[src/rtl/jclkctl.sv]
// Manual clock controller for jclock: debounced step/run buttons drive a
// divided square wave sclk with free-run, single-step and halt modes.

module jclkctl_debounce #(
    parameter int DEB = 1_000_000
) (
    input  logic CLK,
    input  logic reset,
    input  logic btn,
    output logic click
);
    localparam int CW = (DEB > 1) ? $clog2(DEB) : 1;

    logic          sync_p0;
    logic          sync_p1;
    logic          level;
    logic [CW-1:0] cnt;

    // Two-stage synchronizer feeding a stability counter; a click is the
    // single cycle in which the accepted level rises.
    always_ff @(posedge CLK or posedge reset) begin
        if (reset) begin
            sync_p0 <= 1'b0;
            sync_p1 <= 1'b0;
            level   <= 1'b0;
            cnt     <= '0;
            click   <= 1'b0;
        end else begin
            sync_p0 <= btn;
            sync_p1 <= sync_p0;
            click   <= 1'b0;
            if (sync_p1 != level) begin
                if (cnt == CW'(DEB - 1)) begin
                    level <= sync_p1;
                    cnt   <= '0;
                    click <= sync_p1;
                end else begin
                    cnt <= cnt + 1'b1;
                end
            end else begin
                cnt <= '0;
            end
        end
    end
endmodule

module jclkctl #(
    parameter int DIV          = 50_000_000,
    parameter int DEB          = 1_000_000,
    parameter int STEP_PERIODS = 4
) (
    input  logic        CLK,
    input  logic        reset,
    input  logic        btn_step,
    input  logic        btn_run,
    input  logic        halt,
    output logic        sclk,
    output logic        busy,
    output logic        running,
    output logic [15:0] pcount
);
    localparam int DCW = (DIV > 1) ? $clog2(DIV) : 1;
    localparam int RW  = $clog2(STEP_PERIODS + 1);

    typedef enum logic [1:0] {
        STOP = 2'd0,
        HI   = 2'd1,
        LO   = 2'd2
    } state_t;

    state_t           state;
    state_t           state_n;
    logic [DCW-1:0]   dcnt;
    logic [DCW-1:0]   dcnt_n;
    logic [RW-1:0]    rem;
    logic [RW-1:0]    rem_n;
    logic             run;
    logic             run_n;
    logic             pc_inc;
    logic             phase_end;
    logic             step_click;
    logic             run_click;

    jclkctl_debounce #(.DEB(DEB)) u_deb_step (
        .CLK   (CLK),
        .reset (reset),
        .btn   (btn_step),
        .click (step_click)
    );

    jclkctl_debounce #(.DEB(DEB)) u_deb_run (
        .CLK   (CLK),
        .reset (reset),
        .btn   (btn_run),
        .click (run_click)
    );

    assign phase_end = (dcnt == DCW'(DIV - 1));
    assign running   = run;

    // Decisions use the post-click run value so a run click starts sclk in
    // the following cycle and a stop request is honoured at the next LO end.
    always_comb begin
        run_n     = halt ? 1'b0 : (run ^ run_click);
        state_n   = state;
        dcnt_n    = dcnt;
        rem_n     = rem;
        pc_inc    = 1'b0;
        case (state)
            STOP: begin
                dcnt_n = '0;
                if (!halt) begin
                    if (run_n) begin
                        state_n = HI;
                    end else if (step_click) begin
                        rem_n   = RW'(STEP_PERIODS);
                        state_n = HI;
                    end
                end
            end
            HI: begin
                if (phase_end) begin
                    dcnt_n  = '0;
                    state_n = LO;
                end else begin
                    dcnt_n = dcnt + 1'b1;
                end
            end
            LO: begin
                if (phase_end) begin
                    dcnt_n = '0;
                    pc_inc = 1'b1;
                    if (halt) begin
                        rem_n   = '0;
                        state_n = STOP;
                    end else if (run_n) begin
                        // Free-run absorbs any pending step burst.
                        rem_n   = '0;
                        state_n = HI;
                    end else if (rem > RW'(1)) begin
                        rem_n   = rem - 1'b1;
                        state_n = HI;
                    end else begin
                        rem_n   = '0;
                        state_n = STOP;
                    end
                end else begin
                    dcnt_n = dcnt + 1'b1;
                end
            end
            default: begin
                state_n = STOP;
                dcnt_n  = '0;
                rem_n   = '0;
            end
        endcase
    end

    always_ff @(posedge CLK or posedge reset) begin
        if (reset) begin
            state  <= STOP;
            dcnt   <= '0;
            rem    <= '0;
            run    <= 1'b0;
            sclk   <= 1'b0;
            busy   <= 1'b0;
            pcount <= 16'h0000;
        end else begin
            state  <= state_n;
            dcnt   <= dcnt_n;
            rem    <= rem_n;
            run    <= run_n;
            sclk   <= (state_n == HI);
            busy   <= (state_n != STOP);
            pcount <= pcount + {15'b0, pc_inc};
        end
    end
endmodule

[config.mk]
export PLATFORM = asap7
export DESIGN_NAME = jclkctl
export DESIGN_NICKNAME = d
export VERILOG_FILES = /design/src/rtl/jclkctl.sv
export SDC_FILE = /design/constraint.sdc
export NUM_CORES = 1
export LEC_CHECK = 0
export ABC_AREA = 1
export BUFFER_PORTS_ARGS = -buffer_cell BUFx2_ASAP7_75t_R
export CAP_MARGIN = 20
export CORE_UTILIZATION = 45
export CORNER = BC
export DETAILED_ROUTE_END_ITERATION = 10
export GPL_TIMING_DRIVEN = 0
export PLACE_DENSITY = 0.68
export SLEW_MARGIN = 30
export SYNTH_ARGS = -nofsm -noshare
export SYNTH_HDL_FRONTEND = slang
export SYNTH_SLANG_ARGS = --single-unit
[constraint.sdc]
# times in ps, capacitances in fF
create_clock -name CLK -period 210 [get_ports CLK]
set_input_delay 21 -clock CLK [delete_from_list [all_inputs] [get_ports CLK]]
set_output_delay 21 -clock CLK [all_outputs]
set_load 10 [all_outputs]
==> results of run 1 <==
flip-flops by register name, summed over array words and instances, names as in the netlist:
| name | flops |
|---|---|
| u_deb_step.sync_p0 | 1 |
| u_deb_step.cnt | 20 |
| u_deb_run.click | 1 |
| u_deb_run.cnt | 20 |
| u_deb_step.click | 1 |
| u_deb_run.sync_p0 | 1 |
| u_deb_step.level | 1 |
| pcount | 16 |
| running | 1 |
| rem | 3 |
| busy | 1 |
| u_deb_run.sync_p1 | 1 |
| sclk | 1 |
| u_deb_step.sync_p1 | 1 |
| dcnt | 26 |
| state | 1 |
| u_deb_run.level | 1 |
metal layers:
layer  part of all wire  track usage  vias to the layer above
M7                    0            0                        -
M6                    0            0                        0
M5                0.014       0.0123                        0
M4                0.062       0.0237                       20
M3                 0.53        0.149                      168
M2                 0.39        0.150                     2849
M1                    -            -                     1987
worst max-delay path by stage:
stage,depth (start not counted),from,end
floorplan,6,pcount[4],pcount[11]
global placement,2,reset,pcount[10]
detailed placement,9,dcnt[25],pcount[13]
CTS,10,dcnt[15],pcount[7]
global route,10,dcnt[14],pcount[7]
finish,10,dcnt[14],pcount[7]
report_power, final:
group | internal [mW] | total [mW] | leakage [nW] | switching [mW]
Combinational | 0.0182 | 0.0630 | 36.5 | 0.0448
Sequential | 0.404 | 0.408 | 9.96 | 0.00405
Clock | 0.198 | 0.422 | 1.41 | 0.224
Total | 0.620 | 0.893 | 47.9 | 0.272
worst reg2reg max path: cells and delay by family, from the launching register on:
kind | cells | stage delay (ps)
xor+xnor | 1 | 24
buf+inv | 2 | 31
flops | 1 | 47
simple gates | 7 | 95
kinds of logic (layout without fill, tap and decap cells):
kind of cell,after synthesis,count (layout)
and+or+nand+nor,263,263
buffers and inverters,101,185
DFF,97,97
AOI/OAI and AO/OA,71,71
xor gates and xnor gates,17,17
other,1,97
layout make-up:
type,instances,share of cell area
multi-input cells,351,0.395
flip-flops and latches,97,0.394
repair buffers,68,0.0641
inverters,97,0.0479
tie cells,97,0.0454
well taps,96,0.0300
clock buffers,15,0.0184
plain buffers,4,0.00484
clock inverters,1,0.000936
timing repair:
action | in CTS | in global routing
endpoints found under the setup margin | 16 | 33
cloned | 0 | 1
resized for setup | 0 | 4
hold buffers | 10 | 0
pin swaps | 7 | 11
endpoints found under the hold margin | 26 | 0
setup buffers | 15 | 17
layout by cell type (no fill, tap or decap), types with 22 or more instances in the layout:
cell	n
BUFx2	37
BUFx3	33
DFFASRHQNx1	97
NAND2x1	57
AND2x2	25
NOR2x1	56
AO21x1	22
INVx1	83
AND3x1	45
TIEHIx1	97
through the flow:
step | power (mW) | cells | cell area [µm²]
5_1_grt | 0.923 | 826 | 93.4
4_1_cts | 0.898 | 808 | 91.7
3_5_place_dp | 0.476 | 767 | 87.8
3_3_place_gp | 0.471 | 765 | 87.1
2_1_floorplan | 0.465 | 646 | 82.6
6_report | 0.893 | 826 | 93.4
==> impl_metrics.py, run 1 <==
metrics = {
    "outcome": {
        "run_status": "finished, final reports clean",
    },
    "detailed_routing": {
        "drc": 0,
        "postRouteAntennaNets": 0,
        "wl_m2_um": 484,
        "vias_per_cell": 6.08,
        "m4WireLength_um": 77,
        "first_pass_iters": 4,
        "num_vias": 5024,
        "m3WireLength_um": 667,
        "wl_per_cell_um": 1.51,
        "drt_iter0_drc": 92,
        "wirelength_mm": 1.25,
    },
    "final_layout": {
        "num-fill-cells": 871,
        "multiInputGateArea_um2": 36.9,
        "finalNetCount": 730,
        "area_growth_pct": 19.1,
        "sequential_cell_area_um2": 36.8,
        "diodes": 0,
        "drive_above_1_share": 0.289,
        "finish.utilization": 0.547,
    },
    "synth": {
        "synth-seq-area-share": 0.469,
        "synth_cell_type_count": 34,
        "synth_commonest_cells": "97 x DFFASRHQNx1, 84 x INVx1, 58 x NAND2x1, 58 x NOR2x1, 45 x AND3x1",
        "netlist.area_leader.share": 0.469,
        "netlist_instances": 550,
        "ys_ff_latch": 97,
        "synthAdderAreaFrac": 0,
        "synth_compound_area_frac": 0.0955,
        "yosys.area.top_type": "DFFASRHQNx1",
        "async_flop_share": 1.00,
        "netlist_area_um2": 78.4,
        "syn_avg_cell_area_um2": 0.143,
        "synth_most_common_cell": "DFFASRHQNx1",
        "synthSimpleGateAreaFrac": 0.338,
        "synth_area_leaders": "DFFASRHQNx1 47%, NAND2x1 6.5%, NOR2x1 6.5%",
        "synth_comb_area_leader": "simple AND/OR/NAND/NOR gates",
        "ys.flop_type": "DFFASRHQNx1",
        "synth-xor-area-share": 0.0349,
        "yosys_warnings": 1,
    },
    "sta": {
        "slew_headroom": 0.806,
        "hold_viol": 0,
        "finalMaxSlewViolations": 0,
        "finalCriticalPeriod_ps": 210,
        "setup_viol": 0,
        "finalSetupTns_ps": 0,
        "period_share": 0.999,
        "worst_pin_slew_ps": 62.1,
        "fin_ws_ps": 0.156,
        "clock.fmax_ghz": 4.77,
        "hold_ws_ps": 4.86,
        "finalClockSkew_ps": 3.40,
        "rsz0062_at_grt": "yes",
    },
    "die": {
        "coreArea_um2": 171,
        "initial_core_util": 0.459,
        "die_y_um": 15.2,
        "die_width_um": 15.2,
        "rows": 48,
        "io-pin-count": 24,
        "die_area_um2": 231,
    },
    "setup_path": {
        "rr_worst_depth": 10,
        "cp-end-kind": "register",
        "crit_fanout": 6,
        "crit_chain": "NOR2x1 > INVx1 > NOR2x1 > NAND2x1 > NOR2x2 > NAND3x2 > BUFx6f > NOR2x2 > NAND2x1 > XOR2x2",
        "worstSetupStartpointType": "register",
        "cpLargestDelayFamily": "simple AND/OR/NAND/NOR gates",
        "cpMaxStageDelayCell": "DFFASRHQNx1",
        "crit_buf_inv": 2,
        "r2r_start": "dcnt[14]",
        "cp_data_required_time_ps": 246,
        "rr_endpoint": "pcount[7]",
        "slowest_delay_ps": 47,
        "r2r_slack_ps": 0.2,
        "crit_type": "reg -> reg",
        "cp_data_arrival_time_ps": 246,
    },
    "global_route": {
        "grt_usage": 0.0689,
        "grt_max_degree": 41,
        "grt_pass1_wl_mm": 2.12,
        "grt_overflow": 0,
        "grt_pass1_vias": 4848,
    },
    "clocking": {
        "clk_pin_slew_ps": 20,
        "clockBufferDepth": 2,
        "htree_levels": 3,
        "cts_tree": "done",
        "cts_root_buf": "BUFx4",
        "clk_latency_ps": 49,
        "cts.sinks": 97,
        "cts_buffers": 9,
    },
    "power_and_ir_drop": {
        "peakVddDrop_mv": 4.22,
        "power_density_mw_per_mm2": 9550,
        "leakage_nw": 47.9,
    },
    "worst_hold_path": {
        "hold_depth": 4,
        "hold_path_class": "in -> reg",
        "min_to": "u_deb_run.sync_p0",
        "hold_start": "btn_run",
    },
    "placed_design": {
        "routabilityCongestion": 0.558,
        "io_buffers": 23,
        "dp_hpwl_um": 922,
        "post-place-ws_ps": -4.96,
    },
    "run": {
        "cap_violations": 0,
    },
}
(Power assumes the default switching activity.)
==> run 2, diff against run 1 <==
- CELL_PAD_IN_SITES_DETAIL_PLACEMENT: default -> 1
- CELL_PAD_IN_SITES_GLOBAL_PLACEMENT: default -> 2
- CORE_UTILIZATION: 45 -> 43
- PLACE_DENSITY: 0.68 -> 0.87
==> run 2 against run 1 <==
  * Sequential share of layout area is 0.36 points lower
  * Setup slack better by 4.7 ps
  * Combinational power is 2% lower
  * Global-route usage is 0.39 points higher
  * Critical path type unchanged
  * Largest cell class unchanged
  * Largest power group unchanged
==> impl_metrics.py, run 2 (synthesis results as in run 1) <==
metrics = {
    "setup_path": {
        "cp-endpoint": "dcnt[19]",
        "crit_fanout": 7,
        "crit_buf_inv": 2,
        "cpLargestDelayFamily": "simple AND/OR/NAND/NOR gates",
        "worstSetupStartpointType": "register",
        "rr_worst_depth": 9,
        "startpoint": "dcnt[24]",
        "cp_data_arrival_time_ps": 240,
        "crit_chain": "INVx1 > NOR2x1 > NAND2x1 > NOR2x1 > NAND2x2 > NOR2x2 > NOR2x2 > BUFx6f > AND3x2",
        "rr_endpoint": "dcnt[19]",
        "cp-end-kind": "register",
        "crit_type": "reg -> reg",
        "r2r_slack_ps": 5,
        "r2r_start": "dcnt[24]",
        "cpMaxStageDelayCell": "DFFASRHQNx1",
        "slowest_delay_ps": 53,
        "cp_data_required_time_ps": 245,
        "path_depth": 9,
    },
    "detailed_routing": {
        "vias_per_cell": 6.08,
        "wl_m2_um": 544,
        "first_pass_iters": 3,
        "wl_per_cell_um": 1.68,
        "drt_iter0_drc": 177,
        "wirelength_mm": 1.40,
        "drc": 0,
        "postRouteAntennaNets": 0,
        "num_vias": 5061,
        "m3WireLength_um": 778,
        "m4WireLength_um": 52,
    },
    "sta": {
        "worst_pin_slew_ps": 67.1,
        "slew_headroom": 0.790,
        "finalClockSkew_ps": 4.91,
        "period_share": 0.977,
        "finalCriticalPeriod_ps": 205,
        "finalSetupTns_ps": 0,
        "rsz0062_at_grt": "yes",
        "hold_viol": 0,
        "finalMaxSlewViolations": 0,
        "setup_viol": 0,
        "clock.fmax_ghz": 4.87,
        "fin_ws_ps": 4.84,
    },
    "final_layout": {
        "finish.utilization": 0.530,
        "sequential_cell_area_um2": 36.8,
        "drive_above_1_share": 0.298,
        "stdcell_area_um2": 94.3,
        "multiInputGateArea_um2": 36.8,
        "largest_reg_flops": 26,
        "regMostFlops": "dcnt",
        "finalNetCount": 735,
        "num-fill-cells": 1250,
        "final_cell_mix": "97 x DFFASRHQNx1, 97 x TIEHIx1, 79 x INVx1, 57 x NOR2x1, 57 x NAND2x1",
        "area_growth_pct": 20.2,
        "diodes": 0,
        "largestRegisters": "dcnt: 26 flops, u_deb_run.cnt: 20 flops, u_deb_step.cnt: 20 flops",
        "final_cells": 833,
    },
    "clocking": {
        "clockBufferDepth": 2,
        "htree_levels": 3,
        "clk_latency_ps": 51,
        "cts_buffers": 9,
        "cts_root_buf": "BUFx4",
        "cts.sinks": 97,
        "cts_tree": "done",
        "clk_pin_slew_ps": 25,
    },
    "die": {
        "io-pin-count": 24,
        "die_area_um2": 240,
        "die_width_um": 15.5,
        "rows": 49,
        "die_y_um": 15.5,
        "coreArea_um2": 178,
        "initial_core_util": 0.441,
    },
    "power_and_ir_drop": {
        "leakage_nw": 49.4,
        "peakVddDrop_mv": 4.04,
        "power_density_mw_per_mm2": 9880,
    },
    "global_route": {
        "grt_overflow": 0,
        "grt_pass1_vias": 5109,
        "grt_usage": 0.0728,
        "grt_max_degree": 42,
        "grt_pass1_wl_mm": 2.35,
    },
    "placed_design": {
        "routabilityCongestion": 0.536,
        "io_buffers": 23,
        "dp_cells": 769,
        "place_area_um2": 87.8,
        "post-place-ws_ps": -8.97,
        "dp_hpwl_mm": 1.02,
    },
    "outcome": {
        "run_status": "finished, final reports clean",
    },
    "run": {
        "cap_violations": 0,
    },
    "worst_hold_path": {
        "hold_path_class": "in -> async",
    },
}
[run 2: power by group]
group	internal (mW)	switching, mW
Combinational	0.0165	0.0450
Sequential	0.404	0.00413
Clock	0.228	0.235
[run 2: layout make-up]
type | count | share of cell area
Tap cell | 98 | 0.0303
Multi-Input combinational cell | 351 | 0.391
Buffer | 4 | 0.00479
Clock inverter | 3 | 0.00232
Clock buffer | 13 | 0.0190
Sequential cell | 97 | 0.390
Inverter | 97 | 0.0481
Timing Repair Buffer | 73 | 0.0700
Tie cell | 97 | 0.0450
[run 2: stage by stage]
stage | total power [mW] | hold slack, ps
6_report | 0.932 | 3.67
5_1_grt | 0.967 | 1.88
4_1_cts | 0.941 | 1.94
3_5_place_dp | 0.477 | 22.1
3_3_place_gp | 0.472 | 22.1
2_1_floorplan | 0.465 | 11.0
[run 2: worst min-delay path by stage]
stage                          to  slack [ps]      from
6_report         u_deb_run.cnt[8]           4     reset
5_1_grt                   running           2      halt
4_1_cts                   running           2      halt
3_5_place_dp   u_deb_step.sync_p0          22  btn_step
3_3_place_gp   u_deb_step.sync_p0          22  btn_step
2_1_floorplan   u_deb_run.sync_p0          11   btn_run
[run 2: worst register-to-register path: cells and delay by family (launching register included)]
kind / cells / stage delay, ps
and+or+nand+nor: 7 / 102
buffers and inverters: 2 / 37
DFF: 1 / 53
[run 2: per-layer routing]
metal / global-route usage / share of wire / vias to the layer above
M7: 0 / 0 / -
M6: 0 / 0 / 0
M5: 0.0191 / 0.019 / 0
M4: 0.0133 / 0.037 / 28
M3: 0.159 / 0.55 / 146
M2: 0.160 / 0.39 / 2890
M1: - / - / 1997
[run 2: repair_timing]
action                     4_1_cts  5_1_grt
setup endpoints to repair       18       31
gates cloned                     0        1
gates resized for setup          2        7
hold endpoints to repair        27        0
pin swaps                        8       19
hold buffers                    10        0
setup buffers                   20       17
==> run 3, diff against run 2 <==
- CORE_MARGIN: default -> 1
- SYNTH_HIERARCHICAL: default -> 1
- SYNTH_MINIMUM_KEEP_SIZE: default -> 0
==> run 3 against run 2 <==
  * Global-route usage barely moved
  * Critical path depth fell by 2
  * Non-clock buffer count fell by 14
  * Combinational power rose by 64%
  * Register-to-register slack got worse by 2 ps
  * Count of clock-buffer cells in the layout fell by 1
  * Sequential cell count did not move
  * Largest power group unchanged
  * Sequential share of layout area fell by 2.2 points
  * Critical path type unchanged
==> impl_metrics.py, run 3 <==
metrics = {
    "detailed_routing": {
        "drc": 0,
        "postRouteAntennaNets": 0,
        "drt_iter0_drc": 81,
        "wirelength_mm": 1.50,
        "wl_m2_um": 587,
        "highest_layer": "M5",
        "m4WireLength_um": 57,
        "first_pass_iters": 3,
        "num_vias": 5379,
        "vias_per_cell": 6.02,
        "m3WireLength_um": 830,
        "wl_per_cell_um": 1.68,
    },
    "worst_hold_path": {
        "hold_path_class": "in -> reg",
    },
    "clocking": {
        "clk_pin_slew_ps": 21,
        "htree_levels": 3,
        "cts.sinks": 97,
        "cts_buffers": 9,
        "cts_tree": "done",
        "cts_root_buf": "BUFx4",
        "clk_latency_ps": 50,
        "clockBufferDepth": 2,
    },
    "die": {
        "io-pin-count": 24,
        "die_y_um": 16.1,
        "die_area_um2": 260,
        "die_width_um": 16.1,
        "coreArea_um2": 198,
        "initial_core_util": 0.434,
        "rows": 52,
    },
    "synth": {
        "netlist.area_leader.share": 0.428,
        "synth_area_leaders": "DFFASRHQNx1 43%, NOR2x1 9.8%, NAND2x1 7.7%",
        "synth_most_common_cell": "DFFASRHQNx1",
        "syn_avg_cell_area_um2": 0.139,
        "netlist_area_um2": 86.0,
        "synth-seq-area-share": 0.428,
        "netlist_instances": 618,
        "ys_ff_latch": 97,
        "ys.flop_type": "DFFASRHQNx1",
        "synth_cell_type_count": 32,
        "yosys.area.top_type": "DFFASRHQNx1",
        "async_flop_share": 1.00,
        "synth_commonest_cells": "97 x DFFASRHQNx1, 96 x INVx1, 96 x NOR2x1",
        "yosys_warnings": 34,
    },
    "placed_design": {
        "io_buffers": 23,
        "dp_cells": 839,
        "dp_hpwl_mm": 1.11,
        "routabilityCongestion": 0.536,
        "post-place-ws_ps": -7.09,
    },
    "setup_path": {
        "cp_data_arrival_time_ps": 245,
        "worstSetupStartpointType": "register",
        "crit_fanout": 4,
        "cp-end-kind": "register",
        "cp_data_required_time_ps": 248,
        "crit_type": "reg -> reg",
    },
    "run": {
        "cap_violations": 0,
    },
    "final_layout": {
        "diodes": 0,
        "final_cells": 893,
        "area_growth_pct": 16.3,
        "num-fill-cells": 1347,
        "drive_above_1_share": 0.241,
        "regMostFlops": "dcnt",
        "multiInputGateArea_um2": 43.9,
        "finish.utilization": 0.505,
        "largestRegisters": "dcnt: 26 flops, u_deb_run/cnt: 20 flops, u_deb_step/cnt: 20 flops",
        "finalNetCount": 790,
        "sequential_cell_area_um2": 36.8,
        "largest_reg_flops": 26,
        "final_cell_mix": "97 x DFFASRHQNx1, 97 x TIEHIx1, 96 x NOR2x1, 92 x INVx1, 76 x NAND2x1",
    },
    "global_route": {
        "grt_pass1_vias": 5513,
        "grt_pass1_wl_mm": 2.52,
        "grt_overflow": 0,
        "grt_usage": 0.0730,
        "grt_max_degree": 50,
    },
    "sta": {
        "setup_viol": 0,
        "finalMaxSlewViolations": 0,
        "period_share": 0.987,
        "slew_headroom": 0.439,
        "finalCriticalPeriod_ps": 207,
        "rsz0062_at_grt": "yes",
        "worst_pin_slew_ps": 180,
        "finalSetupTns_ps": 0,
        "clock.fmax_ghz": 4.82,
        "fin_ws_ps": 2.70,
        "finalClockSkew_ps": 3.80,
        "hold_viol": 0,
    },
    "outcome": {
        "run_status": "finished, final reports clean",
    },
    "power_and_ir_drop": {
        "pwr-share-clk": 0.454,
        "leakage_nw": 48.2,
        "power_frac_comb": 0.107,
        "intPower_uw": 622,
        "power_density_mw_per_mm2": 9450,
        "power_uw": 944,
        "peakVddDrop_mv": 4.12,
        "power_switching_uw": 323,
        "swShare": 0.342,
        "seq_power_share": 0.439,
    },
}
run 3: changes by cell type after synthesis, moves of 6 or more:
cell,delta
AOI21x1,+10
INVx1,+12
NAND3x1,+6
NAND2x2,+6
OR2x2,-7
NOR2x1,+38
AND3x2,-9
AND3x1,-7
OAI21x1,+7
NAND2x1,+18
run 3: cell families (layout without fill, tap and decap cells):
logic type | count (synthesis) | in the layout | synth area share
XOR/XNOR | 18 | 18 | 0.0344
buffers and inverters | 109 | 186 | 0.0597
flip-flops | 97 | 97 | 0.428
AND/OR/NAND/NOR | 316 | 316 | 0.383
other | 3 | 97 | 0.00153
AO/OA/AOI/OAI | 75 | 75 | 0.0935
run 3: stage by stage:
step	hold WS [ps]	cell area [µm²]
floorplan	11.0	90.1
global placement	22.2	94.8
detailed placement	22.2	94.8
CTS	0.793	98.9
global route	0.226	99.9
finish	3.37	99.9
run 3: worst paths after layout:
| path | endpoint | start | slack, ps | depth (start not counted) |
|---|---|---|---|---|
| max | pcount[12] | dcnt[0] | 3 | 7 |
| min | u_deb_step/sync_p0 | btn_step | 3 | 4 |
| max reg2reg | pcount[12] | dcnt[0] | 3 | 7 |
| min reg2reg | u_deb_step/sync_p1 | u_deb_step/sync_p0 | 32 | 1 |
| max in group asynchronous | dcnt[19] | reset | 161 | 2 |
| min in group asynchronous | pcount[7] | reset | 9 | 2 |
run 3: cell type report:
| type | instances | share of cell area |
|---|---|---|
| plain buffers | 1 | 0.00146 |
| clock buffers | 12 | 0.0150 |
| clock inverters | 3 | 0.00277 |
| inverters | 108 | 0.0506 |
| multi-input cells | 409 | 0.440 |
| flip-flops and latches | 97 | 0.368 |
| well taps | 104 | 0.0303 |
| tie cells | 97 | 0.0425 |
| repair buffers | 62 | 0.0497 |
run 3: layer usage:
metal,vias up,track usage
M3,135,0.163
M4,23,0.0132
M7,-,0
M1,2144,-
M6,0,0
M5,0,0.0206
M2,3077,0.155
run 3: repair_timing:
| item | 4_1_cts | 5_1_grt |
|---|---|---|
| hold endpoints to repair | 3 | 0 |
| gates resized for setup | 1 | 3 |
| setup buffers | 20 | 11 |
| hold buffers | 8 | 0 |
| pin swaps | 5 | 7 |
| endpoints found under the setup margin | 17 | 22 |
run 3: critical path, stage by stage (launching register included):
cell and delay [ps]:
DFFASRHQNx1 55, NOR2x2 16, NAND3x2 20, NOR2x2 19, NAND3x2 23, NOR2x1 20
AND3x1 17, XOR2x2 23
run 3: power groups by stage:
stage	Sequential [mW]	Clock, mW	Combinational (mW)
floorplan	0.428	0	0.0782
CTS	0.415	0.439	0.0975
global route	0.415	0.456	0.108
detailed placement	0.429	0	0.0915
global placement	0.429	0	0.0905
finish	0.415	0.428	0.101
